`src/rtl/reg_dump.sv`:
```
`timescale 1ns/1ps
// -----------------------------------------------------------------------------
// reg_dump
//
// Walks a register bank through its combinational read port and streams the
// registers selected by a mask out over a valid/ready interface. Each selected
// register is snapshotted into an output holding register, so later bank
// writes cannot disturb a word that is waiting for the consumer.
//
// Ports
//   clk        clock, all state updates on the rising edge
//   rst        asynchronous, active-high reset
//   start      begin a dump (honoured only when idle)
//   abort      terminate the dump in progress
//   mask       registers to dump, one bit per register, sampled at start
//   rd_addr    read address to the register bank
//   rd_data    combinational read data from the register bank
//   out_valid  out_addr/out_data/out_last valid
//   out_ready  consumer accepts the current word
//   out_addr   register index of the current word
//   out_data   snapshot of the register value
//   out_last   final word of this dump
//   busy       high whenever a dump is in progress (state != IDLE)
//   done       one-cycle pulse on normal completion
//   count      words accepted since the last start
// -----------------------------------------------------------------------------
module reg_dump #(
  parameter int DATA_W = 32,
  parameter int ADDR_W = 4
) (
  input  logic                   clk,
  input  logic                   rst,
  input  logic                   start,
  input  logic                   abort,
  input  logic [2**ADDR_W-1:0]   mask,
  output logic [ADDR_W-1:0]      rd_addr,
  input  logic [DATA_W-1:0]      rd_data,
  output logic                   out_valid,
  input  logic                   out_ready,
  output logic [ADDR_W-1:0]      out_addr,
  output logic [DATA_W-1:0]      out_data,
  output logic                   out_last,
  output logic                   busy,
  output logic                   done,
  output logic [ADDR_W:0]        count
);

  localparam int NREGS = 2**ADDR_W;

  typedef enum logic [1:0] {IDLE, SCAN, SEND, DONE} state_t;

  state_t              r_state;
  state_t              w_state_next;
  logic [NREGS-1:0]    r_mask_q;
  logic [ADDR_W-1:0]   r_ptr;
  logic [ADDR_W:0]     r_count;
  logic                r_out_valid;
  logic                r_out_last;
  logic [ADDR_W-1:0]   r_out_addr;
  logic [DATA_W-1:0]   r_out_data;

  logic [NREGS-1:0]    w_above;     // bit i set when register i lies above ptr
  logic                w_sel;       // current register is selected
  logic                w_is_last;   // no selected register remains above ptr

  // NOTE: every signal written in an always_comb gets a default first, so no
  // path through the block leaves it unassigned and no latch is inferred.
  always_comb begin
    w_above = '0;
    for (int i = 0; i < NREGS; i++) begin
      w_above[i] = (i > int'(r_ptr));
    end
  end

  assign w_sel     = r_mask_q[r_ptr];
  assign w_is_last = ~|(r_mask_q & w_above);

  // NOTE: sequential state uses non-blocking assignments so every register
  // samples the pre-edge values, independent of statement order.
  always_ff @(posedge clk or posedge rst) begin
    if (rst) r_state <= IDLE;
    else     r_state <= w_state_next;
  end

  // abort beats start in IDLE and beats the handshake in SEND.
  always_comb begin
    w_state_next = r_state;
    case (r_state)
      IDLE: if (start && !abort) w_state_next = (|mask) ? SCAN : DONE;
      SCAN: begin
        if (abort)      w_state_next = IDLE;
        else if (w_sel) w_state_next = SEND;
      end
      SEND: begin
        if (abort)          w_state_next = IDLE;
        else if (out_ready) w_state_next = r_out_last ? DONE : SCAN;
      end
      DONE:    w_state_next = IDLE;
      default: w_state_next = IDLE;
    endcase
  end

  // NOTE: the output data holding register is reset along with the control
  // state, so every output has a defined value the moment rst is asserted.
  always_ff @(posedge clk or posedge rst) begin
    if (rst) begin
      r_mask_q    <= '0;
      r_ptr       <= '0;
      r_count     <= '0;
      r_out_valid <= 1'b0;
      r_out_last  <= 1'b0;
      r_out_addr  <= '0;
      r_out_data  <= '0;
    end else begin
      case (r_state)
        IDLE: begin
          if (start && !abort) begin
            r_count <= '0;
            if (|mask) begin
              r_mask_q <= mask;
              r_ptr    <= '0;
            end
          end
        end
        SCAN: begin
          if (!abort) begin
            if (w_sel) begin
              r_out_data  <= rd_data;
              r_out_addr  <= r_ptr;
              r_out_valid <= 1'b1;
              r_out_last  <= w_is_last;
            end else begin
              // A later selected bit always exists here, so ptr never wraps.
              r_ptr <= r_ptr + 1'b1;
            end
          end
        end
        SEND: begin
          if (abort) begin
            r_out_valid <= 1'b0;
          end else if (out_ready) begin
            r_out_valid <= 1'b0;
            r_count     <= r_count + 1'b1;
            if (!r_out_last) r_ptr <= r_ptr + 1'b1;
          end
        end
        default: ;
      endcase
    end
  end

  assign rd_addr   = r_ptr;
  assign out_valid = r_out_valid;
  assign out_addr  = r_out_addr;
  assign out_data  = r_out_data;
  assign out_last  = r_out_last;
  assign count     = r_count;
  assign busy      = (r_state != IDLE);
  assign done      = (r_state == DONE);

endmodule

```
`config.mk`:
```
export PLATFORM = asap7
export DESIGN_NAME = reg_dump
export DESIGN_NICKNAME = d
export VERILOG_FILES = /design/src/rtl/reg_dump.sv
export SDC_FILE = /design/constraint.sdc
export NUM_CORES = 1
export LEC_CHECK = 0
export BUFFER_PORTS_ARGS = -buffer_cell BUFx2_ASAP7_75t_R
export CAP_MARGIN = 20
export CORE_UTILIZATION = 30
export CORNER = TC
export CTS_CLUSTER_DIAMETER = 50
export DETAILED_ROUTE_END_ITERATION = 7
export SYNTH_ARGS = -nofsm -noshare
export SYNTH_HDL_FRONTEND = slang
export SYNTH_SLANG_ARGS = --single-unit
```
`constraint.sdc`:
```
# times in ps, capacitances in fF
create_clock -name clk -period 740 [get_ports clk]
set_input_delay 148 -clock clk [delete_from_list [all_inputs] [get_ports clk]]
set_output_delay 148 -clock clk [all_outputs]
set_load 2 [all_outputs]
```
==> metrics.yaml, run 1 <==
place:
  portBuffers: 101
  place_area_um2: 65.14
  post-place-ws_ps: 248.9
  dp_hpwl_um: 825.9
  gp_congestion: 0.5321
grt:
  grt_use_total: 0.05958
  grt_overflow: 0
  grt_pass1_wl_um: 1850
  grt_max_degree: 77
  first_global_vias: 3600
run_status:
  status: "complete, no violations"
routing:
  drtIter0Drc: 90
  vias: 3931
  wl_per_cell_um: 1.784
  vias_per_cell: 6.152
  routed_wl_um: 1140
  drc: 0
  drt_first_pass_iters: 4
  ant_nets: 0
timing:
  setup_viol: 0
  rsz0062_at_grt: "false"
  fmax_mhz: 2066
  finalSetupTns_ps: 0
  hold-worst-slack_ps: 56.85
  hold_violations: 0
  fin_crit_sh: 0.6542
  slew_viol_final: 0
  period_needed_ps: 484.1
  clock_skew_ps: 4.556
  slew_headroom: 0.2467
  setup_slack_ps: 255.9
  worst_pin_slew_ps: 241.0
clocking:
  clock-sinks: 65
  cts_max_path_buffers: 2
  post-cts-setup-buffers: 0
  cts_root_buf: "BUFx4"
  cts_tree: "done"
  cts_buffers: 9
  hold_buffers: 0
  insertion_delay_ps: 63
  clk_pin_slew_ps: 23
  cts_resized: 0
  cts_max_level: 3
logic_synthesis:
  syn_inst: 378
  yosys_warnings: 1
  syn_avg_cell_area_um2: 0.1430
  yosys.area_share.simple: 0.1896
  synth_xor_area_frac: 0
  synth-seq-cells: 65
  yosysSeqAreaShare: 0.4559
  synth_top_area_frac: 0.4559
  synth_cell_type_count: 32
  synth_top_area_cell: "DFFASRHQNx1"
  synth-compound-area-share: 0.2671
  yosys.area_share.adder: 0
  synth_comb_area_leader: "compound AO/OA/AOI/OAI gates"
  ys_async_sr_fraction: 1.000
  yosys-top-cells-area: "DFFASRHQNx1 (46%), OA21x2 (12%), NAND2x1 (10%)"
  syn_area_um2: 54.05
  synth-main-ff-cell: "DFFASRHQNx1"
worst_hold_path:
  hp-class: "register to register"
floorplan:
  rows: 49
  start_util: 0.3051
  dieWidth_um: 15.42
  pin_count: 102
  die_h_um: 15.42
  dieArea_um2: 237.8
  fp.coreArea_um2: 177.2
critical_path:
  cp-start-kind: "register"
  crit_arrival_ps: 530
  crit_path_cell_trace: "INVx2, AO211x2, AO33x2, OR3x1, BUFx3, BUFx16f, BUFx16f, NAND2x1, OA21x2"
  cp-end-kind: "register"
  required_ps: 786
  path_delay_family: "buffers and inverters"
  slowest_stage: "DFFASRHQNx1"
  cp_num_buf_inv: 4
  rrSetupSlack_ps: 256
  worstSetupPathType: "register to register"
  path_max_fanout: 29
  slowest_delay_ps: 126
  cp_common_cell: "BUFx16f"
power_and_ir_drop:
  power.density_nw_per_um2: 8784
  ir_worst_vdd_v: 0.001252
  power.leakage_nw: 47.35
finish:
  syn_to_final_growth_pct: 25.09
  final_common_cell: "BUFx2"
  register_area_um2: 24.64
  nFillCells: 872
  drive_gt1_frac: 0.4270
  layout.nets: 589
  layout_common_cells: "BUFx2 (102), DFFASRHQNx1 (65), TIEHIx1 (65)"
  diodes: 0
  multi_input_area_um2: 24.68
  fin_area_um2: 67.61
job:
  drv_cap: 0
## kinds of logic (layout without fill, tap and decap cells)
logic type / Yosys count / after routing
AO/OA/AOI/OAI: 120 / 120
flip-flops: 65 / 65
AND/OR/NAND/NOR: 114 / 114
other: 1 / 65
buffers and inverters: 78 / 177
## layout make-up
cell class / count / area share
Inverter: 55 / 0.03688
Clock inverter: 3 / 0.003666
Tie cell: 65 / 0.04205
Clock buffer: 13 / 0.02329
Multi-Input combinational cell: 234 / 0.3651
Tap cell: 98 / 0.04227
Timing Repair Buffer: 106 / 0.1223
Sequential cell: 65 / 0.3645
## sequential cells by signal (all words and copies together), names as in the netlist
register / cells
out_last: 1
out_valid: 1
count: 5
out_addr: 4
r_mask_q: 16
r_state: 2
rd_addr: 4
out_data: 32
## per-stage QoR
stage                     utilization  power, mW  std cells
after floorplan                     -     0.4587        442
after global placement         0.3677     0.5111        621
after detailed placement       0.3677     0.5134        621
after CTS                      0.3780     0.5932        637
after global routing           0.3816     0.6192        639
final                          0.3816     0.5939        639
## power by group
part / switching, mW / internal, mW
registers: 0.0578 / 0.174
logic: 0.133 / 0.148
clock network: 0.0393 / 0.0407
total: 0.230 / 0.363
## cell usage after synthesis (2+ instances only)
| master | instances |
|---|---|
| INVx2 | 3 |
| BUFx6f | 2 |
| AND4x1 | 2 |
| OAI21x1 | 14 |
| AND2x2 | 16 |
| BUFx3 | 7 |
| OR2x2 | 6 |
| AO221x1 | 4 |
| OR5x1 | 2 |
| AO33x2 | 2 |
| NAND2x1 | 63 |
| OA33x2 | 2 |
| AOI211x1 | 8 |
| AND3x1 | 4 |
| NOR2x1 | 5 |
| AO211x2 | 8 |
| BUFx2 | 11 |
| OR4x1 | 6 |
| INVx1 | 51 |
| OR3x1 | 8 |
| AO21x1 | 10 |
| BUFx4f | 2 |
| DFFASRHQNx1 | 65 |
| OA21x2 | 63 |
| OA211x2 | 7 |
## layer usage
metal	GRT usage	vias to the layer above	wire length, um
M6	0	0	0
M5	0.02186	0	38
M2	0.1496	2151	507
M7	0	-	0
M1	-	1511	-
M3	0.1026	228	496
M4	0.02038	41	98
## worst reg2reg max path, delay by kind of cell, from the launching register on
kind,cells,stage delay [ps]
buffers and inverters,4,188
DFF,1,126
AOI/OAI and AO/OA,3,107
and+or+nand+nor,2,46
## path summary, 6_finish.rpt
| path | cells past startpoint | to | start |
|---|---|---|---|
| max in group asynchronous | 3 | r_mask_q[15] | rst |
| max | 9 | out_data[3] | rd_addr[1] |
| min in group asynchronous | 3 | out_data[17] | rst |
| min reg2reg | 1 | out_valid | out_valid |
| max reg2reg | 9 | out_data[3] | rd_addr[1] |
| min | 1 | out_valid | out_valid |
Power figures use the tool's default switching activity.
==> inputs of run 2 (changes only) <==
==> constraint.sdc (replaced) <==
# times in ps, capacitances in fF
create_clock -name clk -period 440 [get_ports clk]
set_input_delay 88 -clock clk [delete_from_list [all_inputs] [get_ports clk]]
set_output_delay 88 -clock clk [all_outputs]
set_load 2 [all_outputs]
==> metrics.yaml, run 2 (synthesis gave the netlist of run 1 again) <==
timing:
  fmax_mhz: 2654  # +29%
  finalSetupTns_ps: 0  # unchanged
  hold_violations: 0  # unchanged
  clock_skew_ps: 3.741  # -0.8143 ps
  fin_crit_sh: 0.8563  # +0.2020
  rsz0062_at_grt: "false"
  setup_viol: 0  # unchanged
  worst_pin_slew_ps: 163.6  # -77.46 ps
  slew_viol_final: 0  # unchanged
  period_needed_ps: 376.8  # -107.4 ps
  slew_headroom: 0.4888  # +0.2421
finish:
  largest_reg_flops: 32  # unchanged
  post-route-util: 0.3812  # -0.0004110
  layout.nets: 593  # +0.68%
  multi_input_area_um2: 24.68  # unchanged
  syn_to_final_growth_pct: 24.95
  final_common_cell: "BUFx2"
  layout_common_cells: "BUFx2 (104), DFFASRHQNx1 (65), TIEHIx1 (65)"
  register_area_um2: 24.64  # unchanged
  drive_gt1_frac: 0.4312  # +0.004206
  fin_area_um2: 67.53  # -0.11%
  fin_cells: 643  # +0.63%
  diodes: 0  # unchanged
  nFillCells: 885  # +1.5%
critical_path:
  endpoint: "out_data[30]"
  startpoint: "rd_addr[2]"
  r2r_end: "out_data[30]"
  crit_arrival_ps: 421  # -109 ps
  cp-end-kind: "register"
  rrSetupSlack_ps: 63  # -193 ps
  rr_startpoint: "rd_addr[2]"
  path_max_fanout: 26  # -10%
  cp-start-kind: "register"
  rr_worst_depth: 7  # -2
  required_ps: 484  # -301 ps
  worstSetupPathType: "register to register"
floorplan:
  dieArea_um2: 237.8  # unchanged
  dieWidth_um: 15.42  # unchanged
  pin_count: 102  # unchanged
  start_util: 0.3051  # unchanged
  rows: 49  # unchanged
  die_h_um: 15.42  # unchanged
  fp.coreArea_um2: 177.2  # unchanged
routing:
  vias: 3968  # +0.94%
  drt_first_pass_iters: 3  # -1
  wl_m4_um: 104  # +6.1%
  dr_wl_m3_um: 511  # +3.0%
  drtIter0Drc: 98  # +8.9%
  ant_nets: 0  # unchanged
  vias_per_cell: 6.171  # +0.31%
  routed_wl_um: 1173  # +2.9%
  wl_m2_um: 516  # +1.8%
  drc: 0  # unchanged
  wl_per_cell_um: 1.824  # +2.3%
grt:
  grt_use_total: 0.06181  # +0.002231
  grt_overflow: 0  # unchanged
  grt_pass1_wl_um: 1915  # +3.5%
  grt_max_degree: 38  # -51%
  first_global_vias: 3735  # +3.8%
clocking:
  hold_buffers: 0  # unchanged
  cts_max_path_buffers: 2  # unchanged
  cts_resized: 0  # unchanged
  cts_max_level: 3  # unchanged
  cts_root_buf: "BUFx4"
  insertion_delay_ps: 62  # about the same
  clk_pin_slew_ps: 21  # -2 ps
  clock-sinks: 65  # unchanged
  cts_tree: "done"
  cts_buffers: 9  # unchanged
  post-cts-setup-buffers: 0  # unchanged
power_and_ir_drop:
  finalPower_mw: 0.9863  # +66%
  power.density_nw_per_um2: 14600  # +66%
  power.leakage_nw: 46.79  # -1.2%
  ir_worst_vdd_v: 0.002291  # +83%
worst_hold_path:
  hp-start: "rd_data[8]"
  hp-class: "input port to register"
place:
  portBuffers: 101  # unchanged
  gp_congestion: 0.5429  # +2.0%
  dp_hpwl_um: 873.1  # +5.7%
  place_area_um2: 65.90  # +1.2%
  dp.cells: 627  # +0.97%
run_status:
  status: "complete, no violations"
job:
  drv_cap: 0  # unchanged
==> run 2: layout make-up <==
type,count,share of cell area
tap,98,0.04231
clock inverter,2,0.002159
timing repair buffer,110,0.1241
inverter,55,0.03692
multi-input combinational,234,0.3655
tie,65,0.04210
sequential,65,0.3649
clock buffer,14,0.02202
==> run 2: how the worst min path moves through the flow <==
stage / to / slack [ps] / cells after the start
after floorplan: out_valid / 55 / 1
after global placement: out_valid / 57 / 1
after detailed placement: out_valid / 58 / 1
after CTS: out_data[24] / 44 / 2
after global routing: out_data[19] / 41 / 2
final: out_data[8] / 47 / 2
==> run 2: worst max-delay path: stages (launching register included) <==
cell         delay [ps]
DFFASRHQNx1          97
INVx3                35
AND2x2               32
AO33x2               43
OR3x1                60
BUFx6f               45
NAND2x1              17
OA21x2               24
==> run 2: where the power goes <==
| part | internal, mW | switching (mW) | leakage [nW] | total [mW] |
|---|---|---|---|---|
| registers | 0.293 | 0.0831 | 11.9 | 0.376 |
| clock network | 0.0602 | 0.0614 | 1.91 | 0.122 |
| logic | 0.249 | 0.239 | 33.0 | 0.488 |
| total | 0.602 | 0.384 | 46.8 | 0.986 |
==> run 2: per-layer routing <==
metal,track usage,share of wire
M5,0.02287,0.034
M3,0.1075,0.44
M4,0.02070,0.089
M7,0,0
M2,0.1540,0.44
M6,0,0
==> run 2: metrics by stage <==
step | setup WS (ps) | hold WS [ps]
floorplan | 110.7 | 54.90
finish | 63.24 | 47.35
global placement | 76.29 | 57.24
global route | 48.47 | 41.00
CTS | 64.85 | 44.05
detailed placement | 70.46 | 58.45
